$ cat src/rtl/multi_cycle_control_unit_pkg.sv
// ---------------------------------------------------------------------------
// multi_cycle_control_unit_pkg
// Shared types and constants for the multi-cycle control unit: the FSM state
// encoding, IR opcode values, ALU function codes, and the ALUSrcB / PCSrc mux
// encodings. Also holds small state-classification helpers.
// ---------------------------------------------------------------------------
package multi_cycle_control_unit_pkg;

    // The encoding is visible on Output_CU_State, so every value is fixed.
    typedef enum logic [3:0] {
        ST_IDLE     = 4'd0,
        ST_FETCH    = 4'd1,
        ST_DECODE   = 4'd2,
        ST_DISPATCH = 4'd3,
        ST_EXEC_R   = 4'd4,
        ST_EXEC_I   = 4'd5,
        ST_ALU_WB   = 4'd6,
        ST_MEM_ADDR = 4'd7,
        ST_MEM_RD   = 4'd8,
        ST_MEM_WB   = 4'd9,
        ST_MEM_WR   = 4'd10,
        ST_BRANCH   = 4'd11,
        ST_JUMP     = 4'd12,
        ST_HALT     = 4'd13,
        ST_ERROR    = 4'd14
    } cu_state_e;

    // IR opcode field values
    localparam logic [2:0] OP_R    = 3'd0;
    localparam logic [2:0] OP_I    = 3'd1;
    localparam logic [2:0] OP_LD   = 3'd2;
    localparam logic [2:0] OP_ST   = 3'd3;
    localparam logic [2:0] OP_BR   = 3'd4;
    localparam logic [2:0] OP_J    = 3'd5;
    localparam logic [2:0] OP_LUI  = 3'd6;
    localparam logic [2:0] OP_HALT = 3'd7;

    // ALU function codes the control unit forces itself
    localparam logic [3:0] ALU_ADD   = 4'd0;
    localparam logic [3:0] ALU_SUB   = 4'd1;
    localparam logic [3:0] ALU_PASSB = 4'd15;

    // ALU operand-B mux
    localparam logic [1:0] SRCB_REGB = 2'd0;
    localparam logic [1:0] SRCB_TWO  = 2'd1;
    localparam logic [1:0] SRCB_IMM  = 2'd2;

    // PC source mux
    localparam logic [1:0] PCSRC_ALU    = 2'd0;
    localparam logic [1:0] PCSRC_ALUOUT = 2'd1;
    localparam logic [1:0] PCSRC_IMM    = 2'd2;

    // States that hold a memory request open until MemReady.
    function automatic logic is_mem_wait_state(input cu_state_e s);
        return (s == ST_FETCH) || (s == ST_MEM_RD) || (s == ST_MEM_WR);
    endfunction

    // States whose exit to FETCH retires an instruction.
    function automatic logic is_completing_state(input cu_state_e s);
        return (s == ST_ALU_WB) || (s == ST_MEM_WB) || (s == ST_MEM_WR) ||
               (s == ST_BRANCH) || (s == ST_JUMP);
    endfunction

endpackage

$ cat src/rtl/multi_cycle_control_unit_mem_wait_timer.sv
// ---------------------------------------------------------------------------
// multi_cycle_control_unit_mem_wait_timer
// Counts the cycles a memory state has spent waiting for MemReady.
//   clk, rst_n   : clock, asynchronous active-low reset
//   clear        : synchronous clear (takes priority over count)
//   count        : advance by one this cycle
//   expired      : this is the MEM_WAIT_MAX-th waiting cycle
// ---------------------------------------------------------------------------
module multi_cycle_control_unit_mem_wait_timer #(
    parameter int MEM_WAIT_MAX = 16
) (
    input  logic clk,
    input  logic rst_n,
    input  logic clear,
    input  logic count,
    output logic expired
);

    localparam int W = $clog2(MEM_WAIT_MAX + 1);
    // The counter starts at 0 in the first waiting cycle, so the last
    // permitted waiting cycle is the one where it reads MEM_WAIT_MAX-1.
    localparam logic [W-1:0] LAST = W'(MEM_WAIT_MAX - 1);
    localparam logic [W-1:0] ONE  = W'(1);

    logic [W-1:0] cnt_r;

    assign expired = (cnt_r == LAST);

    // Wait counter: clear wins, saturates once expired.
    always_ff @(posedge clk or negedge rst_n) begin
        if (!rst_n) begin
            cnt_r <= '0;
        end else if (clear) begin
            cnt_r <= '0;
        end else if (count && !expired) begin
            cnt_r <= cnt_r + ONE;
        end else begin
            cnt_r <= cnt_r;
        end
    end

endmodule

$ cat src/rtl/multi_cycle_control_unit.sv
// ---------------------------------------------------------------------------
// multi_cycle_control_unit
// FSM sequencing a 16-bit multi-cycle datapath: fetch, decode, dispatch,
// execute, memory access and write-back. Outputs are decoded from the state
// register; IRWrite/PCWrite in FETCH and PCWrite in BRANCH also depend on the
// current MemReady / Zero inputs.
//
// Optional feature macro: CTRL_PERF_CNT_EN adds cycle / instruction counters.
//
// Ports
//   CLK, RST_n           clock, asynchronous active-low reset
//   input_CU_Control     IR control field {func4[6:3], opcode[2:0]}
//   input_CU_Zero        ALU zero flag
//   input_CU_MemReady    memory completes current access this cycle
//   input_CU_Run         start from IDLE / resume from HALT
//   Output_CU_*          datapath enables and mux selects, state, status
//   Output_CU_CycleCnt   (CTRL_PERF_CNT_EN) active cycle count
//   Output_CU_InstrCnt   (CTRL_PERF_CNT_EN) retired instruction count
// ---------------------------------------------------------------------------
module multi_cycle_control_unit
    import multi_cycle_control_unit_pkg::*;
#(
    parameter int MEM_WAIT_MAX = 16
`ifdef CTRL_PERF_CNT_EN
    ,
    parameter int CNT_W = 32
`endif
) (
    input  logic       CLK,
    input  logic       RST_n,
    input  logic [6:0] input_CU_Control,
    input  logic       input_CU_Zero,
    input  logic       input_CU_MemReady,
    input  logic       input_CU_Run,
    output logic       Output_CU_PCWrite,
    output logic       Output_CU_IRWrite,
    output logic       Output_CU_MemRead,
    output logic       Output_CU_MemWrite,
    output logic       Output_CU_IorD,
    output logic       Output_CU_RegWrite,
    output logic       Output_CU_MemToReg,
    output logic       Output_CU_ALUSrcA,
    output logic [1:0] Output_CU_ALUSrcB,
    output logic [3:0] Output_CU_ALUOp,
    output logic [1:0] Output_CU_PCSrc,
    output logic [3:0] Output_CU_State,
    output logic       Output_CU_Halted,
    output logic       Output_CU_Error
`ifdef CTRL_PERF_CNT_EN
    ,
    output logic [CNT_W-1:0] Output_CU_CycleCnt,
    output logic [CNT_W-1:0] Output_CU_InstrCnt
`endif
);

    cu_state_e  state_r;
    cu_state_e  state_next_s;
    logic [2:0] opcode_s;
    logic [3:0] func4_s;
    logic       wait_clear_s;
    logic       wait_count_s;
    logic       wait_expired_s;

    assign opcode_s        = input_CU_Control[2:0];
    assign func4_s         = input_CU_Control[6:3];
    assign Output_CU_State = state_r;

    // The timer restarts whenever a wait state is entered or left, and only
    // advances while a request is outstanding without MemReady.
    assign wait_clear_s = !is_mem_wait_state(state_r) || (state_next_s != state_r);
    assign wait_count_s = is_mem_wait_state(state_r) && !input_CU_MemReady;

    multi_cycle_control_unit_mem_wait_timer #(
        .MEM_WAIT_MAX (MEM_WAIT_MAX)
    ) u_wait_timer (
        .clk     (CLK),
        .rst_n   (RST_n),
        .clear   (wait_clear_s),
        .count   (wait_count_s),
        .expired (wait_expired_s)
    );

    // State register
    always_ff @(posedge CLK or negedge RST_n) begin
        if (!RST_n) begin
            state_r <= ST_IDLE;
        end else begin
            state_r <= state_next_s;
        end
    end

    // Next-state logic. In wait states MemReady beats the timeout.
    always_comb begin
        state_next_s = state_r;
        case (state_r)
            ST_IDLE: begin
                if (input_CU_Run) state_next_s = ST_FETCH;
                else              state_next_s = ST_IDLE;
            end
            ST_FETCH: begin
                if (input_CU_MemReady)   state_next_s = ST_DECODE;
                else if (wait_expired_s) state_next_s = ST_ERROR;
                else                     state_next_s = ST_FETCH;
            end
            ST_DECODE: state_next_s = ST_DISPATCH;
            ST_DISPATCH: begin
                case (opcode_s)
                    OP_R:    state_next_s = ST_EXEC_R;
                    OP_I:    state_next_s = ST_EXEC_I;
                    OP_LD:   state_next_s = ST_MEM_ADDR;
                    OP_ST:   state_next_s = ST_MEM_ADDR;
                    OP_BR:   state_next_s = ST_BRANCH;
                    OP_J:    state_next_s = ST_JUMP;
                    OP_LUI:  state_next_s = ST_EXEC_I;
                    OP_HALT: state_next_s = ST_HALT;
                    default: state_next_s = ST_ERROR;
                endcase
            end
            ST_EXEC_R: state_next_s = ST_ALU_WB;
            ST_EXEC_I: state_next_s = ST_ALU_WB;
            ST_ALU_WB: state_next_s = ST_FETCH;
            ST_MEM_ADDR: begin
                if (opcode_s == OP_ST) state_next_s = ST_MEM_WR;
                else                   state_next_s = ST_MEM_RD;
            end
            ST_MEM_RD: begin
                if (input_CU_MemReady)   state_next_s = ST_MEM_WB;
                else if (wait_expired_s) state_next_s = ST_ERROR;
                else                     state_next_s = ST_MEM_RD;
            end
            ST_MEM_WB: state_next_s = ST_FETCH;
            ST_MEM_WR: begin
                if (input_CU_MemReady)   state_next_s = ST_FETCH;
                else if (wait_expired_s) state_next_s = ST_ERROR;
                else                     state_next_s = ST_MEM_WR;
            end
            ST_BRANCH: state_next_s = ST_FETCH;
            ST_JUMP:   state_next_s = ST_FETCH;
            ST_HALT: begin
                if (input_CU_Run) state_next_s = ST_FETCH;
                else              state_next_s = ST_HALT;
            end
            ST_ERROR: state_next_s = ST_ERROR;
            default:  state_next_s = ST_ERROR;
        endcase
    end

    // Output decode. Everything is inactive unless the state asserts it.
    always_comb begin
        Output_CU_PCWrite  = 1'b0;
        Output_CU_IRWrite  = 1'b0;
        Output_CU_MemRead  = 1'b0;
        Output_CU_MemWrite = 1'b0;
        Output_CU_IorD     = 1'b0;
        Output_CU_RegWrite = 1'b0;
        Output_CU_MemToReg = 1'b0;
        Output_CU_ALUSrcA  = 1'b0;
        Output_CU_ALUSrcB  = SRCB_REGB;
        Output_CU_ALUOp    = ALU_ADD;
        Output_CU_PCSrc    = PCSRC_ALU;
        Output_CU_Halted   = 1'b0;
        Output_CU_Error    = 1'b0;
        case (state_r)
            ST_IDLE: Output_CU_Halted = 1'b1;
            ST_FETCH: begin
                // PC+2 is computed while the instruction is read; both
                // registers load only in the cycle memory delivers.
                Output_CU_MemRead = 1'b1;
                Output_CU_IorD    = 1'b0;
                Output_CU_ALUSrcA = 1'b0;
                Output_CU_ALUSrcB = SRCB_TWO;
                Output_CU_ALUOp   = ALU_ADD;
                if (input_CU_MemReady) begin
                    Output_CU_IRWrite = 1'b1;
                    Output_CU_PCWrite = 1'b1;
                end else begin
                    Output_CU_IRWrite = 1'b0;
                    Output_CU_PCWrite = 1'b0;
                end
            end
            ST_DECODE:   Output_CU_Halted = 1'b0;
            ST_DISPATCH: Output_CU_Halted = 1'b0;
            ST_EXEC_R: begin
                Output_CU_ALUSrcA = 1'b1;
                Output_CU_ALUSrcB = SRCB_REGB;
                Output_CU_ALUOp   = func4_s;
            end
            ST_EXEC_I: begin
                Output_CU_ALUSrcA = 1'b1;
                Output_CU_ALUSrcB = SRCB_IMM;
                // LUI passes the immediate straight through the ALU.
                if (opcode_s == OP_LUI) Output_CU_ALUOp = ALU_PASSB;
                else                    Output_CU_ALUOp = func4_s;
            end
            ST_ALU_WB: begin
                Output_CU_RegWrite = 1'b1;
                Output_CU_MemToReg = 1'b0;
            end
            ST_MEM_ADDR: begin
                Output_CU_ALUSrcA = 1'b1;
                Output_CU_ALUSrcB = SRCB_IMM;
                Output_CU_ALUOp   = ALU_ADD;
            end
            ST_MEM_RD: begin
                Output_CU_MemRead = 1'b1;
                Output_CU_IorD    = 1'b1;
            end
            ST_MEM_WB: begin
                Output_CU_RegWrite = 1'b1;
                Output_CU_MemToReg = 1'b1;
            end
            ST_MEM_WR: begin
                Output_CU_MemWrite = 1'b1;
                Output_CU_IorD     = 1'b1;
            end
            ST_BRANCH: begin
                // func4[0] selects BNE (taken on non-zero) over BEQ.
                Output_CU_ALUSrcA = 1'b1;
                Output_CU_ALUSrcB = SRCB_REGB;
                Output_CU_ALUOp   = ALU_SUB;
                Output_CU_PCSrc   = PCSRC_ALUOUT;
                if (func4_s[0]) Output_CU_PCWrite = ~input_CU_Zero;
                else            Output_CU_PCWrite = input_CU_Zero;
            end
            ST_JUMP: begin
                Output_CU_PCSrc   = PCSRC_IMM;
                Output_CU_PCWrite = 1'b1;
            end
            ST_HALT: Output_CU_Halted = 1'b1;
            ST_ERROR: begin
                Output_CU_Halted = 1'b1;
                Output_CU_Error  = 1'b1;
            end
            default: begin
                Output_CU_Halted = 1'b1;
                Output_CU_Error  = 1'b1;
            end
        endcase
    end

`ifdef CTRL_PERF_CNT_EN
    logic cycle_tick_s;
    logic instr_tick_s;

    assign cycle_tick_s = !((state_r == ST_IDLE) || (state_r == ST_HALT) ||
                            (state_r == ST_ERROR));
    assign instr_tick_s = ((state_next_s == ST_FETCH) && is_completing_state(state_r)) ||
                          ((state_next_s == ST_HALT) && (state_r != ST_HALT));

    // Free-running performance counters; wrap silently.
    always_ff @(posedge CLK or negedge RST_n) begin
        if (!RST_n) begin
            Output_CU_CycleCnt <= '0;
            Output_CU_InstrCnt <= '0;
        end else begin
            if (cycle_tick_s) Output_CU_CycleCnt <= Output_CU_CycleCnt + CNT_W'(1);
            else              Output_CU_CycleCnt <= Output_CU_CycleCnt;
            if (instr_tick_s) Output_CU_InstrCnt <= Output_CU_InstrCnt + CNT_W'(1);
            else              Output_CU_InstrCnt <= Output_CU_InstrCnt;
        end
    end
`endif

endmodule

$ cat config.mk
export PLATFORM = asap7
export DESIGN_NAME = multi_cycle_control_unit
export DESIGN_NICKNAME = d
export VERILOG_FILES = /design/src/rtl/multi_cycle_control_unit_pkg.sv /design/src/rtl/multi_cycle_control_unit_mem_wait_timer.sv /design/src/rtl/multi_cycle_control_unit.sv
export SDC_FILE = /design/constraint.sdc
export NUM_CORES = 1
export LEC_CHECK = 0
export CELL_PAD_IN_SITES_DETAIL_PLACEMENT = 1
export CELL_PAD_IN_SITES_GLOBAL_PLACEMENT = 1
export CORE_MARGIN = 1.2
export CORE_UTILIZATION = 50
export CORNER = BC
export CTS_CLUSTER_DIAMETER = 8
export DETAILED_ROUTE_END_ITERATION = 8
export DONT_BUFFER_PORTS = 1
export PLACE_DENSITY_LB_ADDON = 0.1
export SLEW_MARGIN = 25
export SYNTH_ARGS = -nofsm -noshare
export SYNTH_HDL_FRONTEND = slang
export SYNTH_SLANG_ARGS = --single-unit
$ cat constraint.sdc
# times in ps, capacitances in fF
create_clock -name CLK -period 435 [get_ports CLK]
set_input_delay 65.25 -clock CLK [delete_from_list [all_inputs] [get_ports CLK]]
set_output_delay 65.25 -clock CLK [all_outputs]
set_load 1 [all_outputs]
==> results of run 1 <==
## Yosys cell counts (5+ instances only)
cell type / number / area, um2
AND2x2: 11 / 0.962
AND3x1: 14 / 1.22
AND4x1: 5 / 0.510
AO21x1: 7 / 0.612
BUFx2: 5 / 0.365
DFFASRHQNx1: 9 / 3.41
INVx1: 8 / 0.350
NOR2x1: 7 / 0.612
OA211x2: 7 / 0.816
OA21x2: 7 / 0.714
## metrics by stage
| stage | setup WS [ps] | instances | instance area (um2) |
|---|---|---|---|
| 2_1_floorplan | 239 | 119 | 13.4 |
| 3_3_place_gp | 191 | 147 | 13.8 |
| 3_5_place_dp | 189 | 147 | 13.8 |
| 4_1_cts | 157 | 151 | 14.1 |
| 5_1_grt | 145 | 151 | 14.1 |
| 6_report | 156 | 151 | 14.1 |
## routing by layer
metal  global-route usage  part of all wire  up-vias
M7                      0                 0        -
M6                      0                 0        0
M5                 0.0215             0.046        0
M4                 0.0434              0.15       20
M3                  0.122              0.45       85
M2                  0.138              0.36      578
M1                      -                 -      395
## where the power goes
part           switching [W]  internal (W)   total, W
Sequential         0.0000341     0.0000351  0.0000692
Combinational      0.0000574     0.0000677   0.000125
Clock              0.0000111     0.0000122  0.0000233
## sequential cells by signal, summed over array words and instances, names as in the netlist
register,flops
u_wait_timer.cnt_r,5
Output_CU_State,4
## worst max-delay path by stage
stage | start | end | slack (ps) | cells after the start
6_report | Output_CU_State[3] | Output_CU_MemRead | 156 | 3
4_1_cts | Output_CU_State[3] | Output_CU_MemRead | 157 | 3
3_5_place_dp | Output_CU_State[3] | Output_CU_MemRead | 189 | 3
3_3_place_gp | Output_CU_State[3] | Output_CU_MemRead | 191 | 3
2_1_floorplan | Output_CU_State[0] | Output_CU_PCWrite | 239 | 4
5_1_grt | Output_CU_State[3] | Output_CU_MemRead | 145 | 3
## cell families (layout without fill, tap and decap cells)
logic type                after synthesis  in the layout  share of synthesized area
and+or+nand+nor                        51             51                      0.356
AOI/OAI and AO/OA                      29             29                      0.254
buffers and inverters                  18             14                     0.0882
DFF                                     9              9                      0.261
xor gates and xnor gates                3              3                     0.0368
other                                   1              9                    0.00335
## layout make-up
cell class / instances / area, um2
sequential: 9 / 3.41
multi-input combinational: 83 / 8.46
clock buffer: 4 / 0.292
tie: 9 / 0.394
fill: 183 / 10.3
inverter: 10 / 0.467
tap: 36 / 1.05
==> metrics.txt, run 1 <==
status=finished clean; routed len/inst=2.00 um; Clock Latency Late Sink=29 ps; max incr delay on CP=81 ps; Worst Setup End Kind=output port; type of origin of the critical path=register; maxcap violations=0; M4 WL=44 um; die area=56.4 um2; vias in the first global route=1029; I/O Buffers=0; Seq/Total Area, Yosys=0.261; Die H=7.51 um; hpwl dp=230 um; Hold WC Path Type=in2async; Starting Density=0.535; CTS tree=built; Buf/Inv on CP=1; final hold slack=15.9 ps; commonest non-fill, non-tap cell in the layout=AND3x1; CTS Buf Count=3; M2 Wirelength=108 um; Core Region=24.4 um2; post-synth cell types=26; R2R Path End=u_wait_timer.cnt_r[3]; total wire length=302 um; clock root buffer=BUFx2; cell area after synthesis=13.1 um2; relative max-transition margin=0.654; Top FF cell, synth=DFFASRHQNx1; worst slew pin tran=111 ps; ANT nets after route=0; Crit Path Max Fanout=19; Area Overhead vs Synth=7.70%; ANT cells=0; first-pass GRT wire length=485 um; launch point of the worst reg-to-reg path=Output_CU_State[3]; synth warn=1; DR iter-0 viols=37; RSZ-0062 raised after global routing=false; post-CTS setup buffer count=0; largest delay contributor family on the critical path=flip-flops; total power=0.000218 W; Max Root-Sink Buffers=2; post-CTS sizing=0; final worst path period share=0.641; clock slew at reported path FFs=14 ps; Fin. Hold Viols=0; Async SR Flop Fraction=1.00; reg2reg setup slack=217 ps; IO Pins=34; critical path data required time=370 ps; drc violations=0; PwrDens=15500 mW/mm2; DR vias/cell=7.14; Crit-path slowest cell=DFFASRHQNx1; Final setup viols=0; total routing usage reported by global routing=0.0660; leakage power=7.58 nW; crit path DAT=213 ps; Die Width=7.51 um; M3 WL=135 um; H-tree Lvls=1; cells along the critical path=INVx1 -> AND2x2 -> OA211x2; Detailed Routing Iterations Pass 1=2; setup tns final=0 ps; Core Util, Final=0.576; share of cells above drive strength 1=0.348; Synth Register Bits=9; grt ovf=0; Final Max Tran Viols=0; Total Nets Final=128; most frequent cells in the layout=AND3x1 (14), AND2x2 (11), DFFASRHQNx1 (9), TIEHIx1 (9), INVx1 (8); CTS hold repair buffers=0; Syn Area/Cell=0.118 um2; worst ir drop on vdd=0.00500 V; FP Rows=18; fin crit period=279 ps; maximum clock rate=3590 MHz; Clock Skew=2.45 ps; Via Count=1078; Worst R2R Path Depth=4; clock sink count=9; largest net degree at the start of global routing=21; Syn Inst Count=111; gpl congestion=0.478; Setup CP Type=reg2out
(Power assumes the default switching activity.)
==> run 2, diff against run 1 <==
CORE_UTILIZATION = 42   (was 50)
clock period = 250 ps   (was 435 ps; I/O delays follow)
==> run 2 against run 1 <==
Net effect:
- setup slack got worse by 130 ps
- sequential share of layout area shrank 0.90 points
- core utilization shrank 8.5 points
- sequential power increased by 30%
- largest cell class unchanged
- total power is 80% higher
- critical path depth unchanged
- largest power group unchanged
- cell area rose by 3.8%
- highest routed layer unchanged
- sequential cell count is the same
- critical endpoint unchanged
- die area rose by 13%
- first-iteration DRC count fell by 41%
==> metrics.txt, run 2 (synthesized netlist as in run 1, its figures left out) <==
ANT nets after route=0 (unchanged); status=finished clean; setup tns final=0 ps (unchanged); Die Width=7.98 um (+6.2%); die area=63.6 um2 (+13%); H-tree Lvls=1 (unchanged); largest net degree at the start of global routing=15 (-29%); ANT cells=0 (unchanged); final worst path period share=0.877; M4 WL=34 um (-23%); Starting Density=0.439 (-0.0960); DR iter-0 viols=22 (-41%); CTS Buf Count=3 (unchanged); gpl congestion=0.486 (+1.7%); total wire length=308 um (+2.0%); worst slew pin tran=78.9 ps (-31.9 ps); Total Nets Final=133 (+3.9%); Final Max Tran Viols=0 (unchanged); Area Overhead vs Synth=11.8%; Via Count=1073 (-0.46%); share of cells above drive strength 1=0.375 (+0.0272); grt ovf=0 (unchanged); post-CTS setup buffer count=0 (unchanged); Worst Setup End Kind=output port; Setup CP Type=reg2out; critical path data required time=213 ps (-157 ps); drc violations=0 (unchanged); relative max-transition margin=0.753 (+0.0998); IO Pins=34 (unchanged); maxcap violations=0 (unchanged); # placed instances=155 (+5.4%); maximum clock rate=4560 MHz; M2 Wirelength=108 um (unchanged); FP Rows=20 (+2); RSZ-0062 raised after global routing=false; type of origin of the critical path=register; post-layout worst setup margin=30.8 ps (-126 ps); M3 WL=149 um (+10%); CTS tree=built; Fin. Hold Viols=0 (unchanged); vias in the first global route=1049 (+1.9%); clock slew at reported path FFs=12 ps (-2 ps); hpwl dp=250 um (+8.7%); PwrDens=26800 mW/mm2 (+73%); worst ir drop on vdd=0.0135 V (+170%); I/O Buffers=0 (unchanged); design area=14.6 um2 (+3.8%); max reg flops=5 (unchanged); most frequent cells in the layout=AND3x1 (14), AND2x2 (11), DFFASRHQNx1 (9), TIEHIx1 (9), INVx1 (8); Area after DPL=14.2 um2 (+3.4%); Crit Path Max Fanout=11 (-8); crit path DAT=182 ps (-32 ps); Final setup viols=0 (unchanged); fillers=229 (+25%); fin crit period=219 ps; commonest non-fill, non-tap cell in the layout=AND3x1; routed len/inst=1.93 um (-3.7%); Clock Skew=1.54 ps (-0.910 ps); Post-Place Worst Slack=62.0 ps (-127 ps); most flop-heavy register=u_wait_timer.cnt_r; total routing usage reported by global routing=0.0623 (-0.00377); Core Region=29.7 um2 (+22%); clock sink count=9 (unchanged); leakage power=7.97 nW (+5.2%); clock root buffer=BUFx2; total power=0.000392 W (+80%); Hold WC Path Type=in2async; post-route insts no fill=160 (+6.0%); Die H=7.98 um (+6.2%); Detailed Routing Iterations Pass 1=2 (unchanged); Clock Latency Late Sink=28 ps (-2 ps); first-pass GRT wire length=501 um (+3.3%); DR vias/cell=6.71 (-6.1%); post-CTS sizing=0 (unchanged); Max Root-Sink Buffers=2 (unchanged)
==> run 2: final timing paths <==
kind                                       start                    end  slack (ps)  cells after the start
max                           Output_CU_State[3]      Output_CU_MemRead          31                      3
min                                        RST_n  u_wait_timer.cnt_r[0]           7                      1
max reg2reg                   Output_CU_State[3]  u_wait_timer.cnt_r[2]          61                      4
min reg2reg                u_wait_timer.cnt_r[3]  u_wait_timer.cnt_r[3]          49                      2
max in group asynchronous                  RST_n     Output_CU_State[1]         232                      1
min in group CLK             input_CU_Control[1]     Output_CU_State[0]          39                      2
==> run 2: per-layer routing <==
layer / GRT usage / part of all wire / vias up
M1: - / - / 405
M2: 0.133 / 0.35 / 572
M3: 0.123 / 0.48 / 75
M4: 0.0291 / 0.11 / 21
M5: 0.0202 / 0.052 / 0
M6: 0 / 0 / 0
M7: 0 / 0 / -
==> run 2: through the flow <==
stage	util	hold slack [ps]
after floorplan	-	20.6
after global placement	0.479	20.8
after detailed placement	0.479	20.8
after CTS	0.491	6.58
after global routing	0.491	5.90
final	0.491	6.90
==> run 2: final cells by class <==
type / instances / area (um2) / share of cell area
Clock buffer: 4 / 0.292 / 0.0200
Tap cell: 40 / 1.17 / 0.0798
Timing Repair Buffer: 5 / 0.423 / 0.0289
Multi-Input combinational cell: 83 / 8.46 / 0.579
Inverter: 10 / 0.467 / 0.0319
Tie cell: 9 / 0.394 / 0.0269
Sequential cell: 9 / 3.41 / 0.234
==> run 2: repair_timing <==
item / in CTS / in global routing
hold buffers: 1 / 0
setup endpoints to repair: 0 / 0
endpoints found under the hold margin: 9 / 0
==> run 2: power breakdown <==
part           internal (W)  switching [W]
sequential        0.0000611      0.0000290
combinational      0.000127       0.000136
clock             0.0000211      0.0000175
==> run 2: worst max-delay path, stage by stage (launching register included) <==
cell and delay (ps):
DFFASRHQNx1 62, INVx1 39, AND2x2 29, OA211x2 23
==> run 3, diff against run 2 <==
ABC_AREA = 1   (was unset)
CORE_UTILIZATION = 43   (was 42)
==> run 3 against run 2 <==
Net effect:
- synthesized cell count rose by 20%
- combinational power fell by 96%
- clock power rose by 6.7%
- non-clock buffer count fell by 3
- wire length fell by 1.6%
- clock skew rose by 0.46 ps
- synthesized area rose by 20%
- via count fell by 5.2%
- setup slack got worse by 14 ps
- core utilization rose by 0.19 points
==> metrics.txt, run 3 <==
IO Pins=34 (unchanged); Syn Area/Cell=0.117 um2 (-0.24%); routed len/inst=1.66 um (-14%); die area=71.0 um2 (+12%); setup tns final=0 ps (unchanged); DR iter-0 viols=4 (-82%); M3 WL=142 um (-4.7%); M4 WL=21 um (-38%); simple-gate share of the synthesized area=0.422 (+0.0660); hpwl dp=266 um (+6.3%); largest net degree at the start of global routing=10 (-5); top cells by area, synth=DFFASRHQNx1 (22%), NAND2x1 (14%), NOR2x1 (12%), INVx1 (5.6%), AOI21x1 (5.2%); max reg flops=5 (unchanged); Clock Skew=1.99 ps (+0.458 ps); maxcap violations=0 (unchanged); clock sink count=9 (unchanged); RSZ-0062 raised after global routing=false; CTS tree=built; share of cells above drive strength 1=0.177 (-0.198); Starting Density=0.464 (+0.0244); Logic pwr share=0.117 (-0.555); sequential share of power=0.405 (+0.175); critical path data required time=213 ps (about the same); leading cell type by number of instances after synthesis=NAND2x1; ANT nets after route=0 (unchanged); I/O Buffers=0 (unchanged); relative max-transition margin=0.708 (-0.0458); final hold slack=5.94 ps (-0.960 ps); fin crit period=233 ps (+14.0 ps); post-CTS setup buffer count=0 (unchanged); Worst R2R Path Depth=5 (+1); cell area after synthesis=15.6 um2 (+20%); XOR/XNOR Fraction of Synth Area=0.0308 (-0.00602); status=finished clean; largest family of logic cells by synthesized area=simple AND/OR/NAND/NOR gates; Final Max Tran Viols=0 (unchanged); Seq/Total Area, Yosys=0.218 (-0.0427); Detailed Routing Iterations Pass 1=2 (unchanged); synth warn=1 (unchanged); Syn Inst Count=133 (+20%); Via Count=1017 (-5.2%); post-CTS sizing=0 (unchanged); drc violations=0 (unchanged); Final setup viols=0 (unchanged); most frequent cells in the layout=NAND2x1 (25), NOR2x1 (21), INVx1 (20); clock slew at reported path FFs=15 ps (+2 ps); M2 Wirelength=120 um (+11%); Psw=0.0000268 W (-85%); Top FF cell, synth=DFFASRHQNx1; Die Width=8.43 um (+5.6%); Fin. Hold Viols=0 (unchanged); H-tree Lvls=1 (unchanged); gpl congestion=0.499 (+2.6%); worst ir drop on vdd=0.00215 V (-84%); Die H=8.43 um (+5.6%); grt ovf=0 (unchanged); Area after DPL=16.2 um2 (+14%); Compound-Gate Fraction of Synth Area=0.176 (-0.0789); Core Region=33.7 um2 (+13%); total wire length=303 um (-1.6%); clock network fraction of total power=0.478 (+0.380); commonest non-fill, non-tap cell in the layout=NAND2x1; Total Nets Final=154 (+16%); ANT cells=0 (unchanged); post-synthesis adder-cell area fraction=0 (unchanged); type of origin of the critical path=register; PwrDens=5180 mW/mm2 (-81%); maximum clock rate=4290 MHz (-6.0%); Hold WC Path Type=in2async; CTS Buf Count=3 (unchanged); most flop-heavy register=u_wait_timer.cnt_r; Synth top area share=0.218 (-0.0427); vias in the first global route=1045 (-0.38%); Max Root-Sink Buffers=2 (unchanged); Area Overhead vs Synth=6.35%; leakage power=9.17 nW (+15%); first-pass GRT wire length=499 um (-0.40%); clock root buffer=BUFx2; worst slew pin tran=93.5 ps (+14.6 ps); crit path DAT=196 ps (+14 ps); Core Util, Final=0.493 (+0.00190); Crit Path Max Fanout=5 (-6); Clock Latency Late Sink=29 ps (about the same); Worst Setup End Kind=output port; switching share of power=0.311 (-0.155); Synth Register Bits=9 (unchanged); DR vias/cell=5.56 (-17%); final worst path period share=0.933 (+0.0560); Async SR Flop Fraction=1.00 (unchanged); total routing usage reported by global routing=0.0558 (-0.00650); Setup CP Type=reg2out; Pint=0.0000593 W (-72%); post-synth cell types=26 (unchanged); Yosys top cell by area=DFFASRHQNx1; design area=16.6 um2 (+14%); Post-synth top cells=NAND2x1 (25), NOR2x1 (21), INVx1 (20); FP Rows=21 (+5.0%)
run 3: what timing repair did:
item | 4_1_cts | 5_1_grt
hold buffers | 1 | 0
endpoints found under the hold margin | 9 | 0
setup endpoints to repair | 0 | 0
run 3: power groups by stage:
stage	Combinational [W]	Sequential (W)	Clock [W]
floorplan	0.00000916	0.0000358	0
global placement	0.00000861	0.0000358	0
detailed placement	0.00000875	0.0000358	0
CTS	0.0000101	0.0000348	0.0000419
global route	0.0000109	0.0000348	0.0000437
finish	0.0000101	0.0000349	0.0000412
run 3: logic make-up (layout without fill, tap and decap cells):
kind of cell    after synthesis  after routing
compound gates               23             23
xor+xnor                      3              3
simple gates                 67             67
other cells                   1              9
buf+inv                      30             30
flops                         9              9
run 3: routing by layer:
| metal | GRT usage | share of wire |
|---|---|---|
| M7 | 0 | 0 |
| M4 | 0.0143 | 0.069 |
| M6 | 0 | 0 |
| M3 | 0.110 | 0.47 |
| M2 | 0.126 | 0.40 |
| M5 | 0.0236 | 0.066 |
run 3: path summary, 6_finish.rpt:
| path | from | endpoint | slack, ps |
|---|---|---|---|
| worst max-delay path | Output_CU_State[1] | Output_CU_ALUOp[3] | 17 |
| worst min-delay path | RST_n | Output_CU_State[0] | 6 |
| worst max register to register | Output_CU_State[1] | u_wait_timer.cnt_r[4] | 57 |
| worst min register to register | u_wait_timer.cnt_r[4] | u_wait_timer.cnt_r[4] | 40 |
| max in group asynchronous | RST_n | u_wait_timer.cnt_r[0] | 233 |
| min in group CLK | input_CU_MemReady | Output_CU_State[1] | 16 |
run 3: layout make-up:
type / instances / area, um2
fill: 269 / 17.1
multi-input combinational: 93 / 9.81
sequential: 9 / 3.41
inverter: 24 / 1.31
tap: 42 / 1.22
tie: 9 / 0.394
clock buffer: 4 / 0.292
timing repair buffer: 2 / 0.160
run 3: worst max-delay path, cell delays in order, from the launching register on:
cell	delay, ps
DFFASRHQNx1	80
INVx11	11
NOR2x2	14
INVx1	8
OR4x1	35
AOI21x1	14
run 3: stage by stage:
| step | power (W) | cells | worst slack, ps |
|---|---|---|---|
| global route | 0.0000893 | 183 | 9.58 |
| detailed placement | 0.0000445 | 178 | 48.0 |
| global placement | 0.0000444 | 178 | 49.9 |
| CTS | 0.0000869 | 183 | 14.8 |
| floorplan | 0.0000449 | 141 | 79.6 |
| finish | 0.0000861 | 183 | 16.8 |
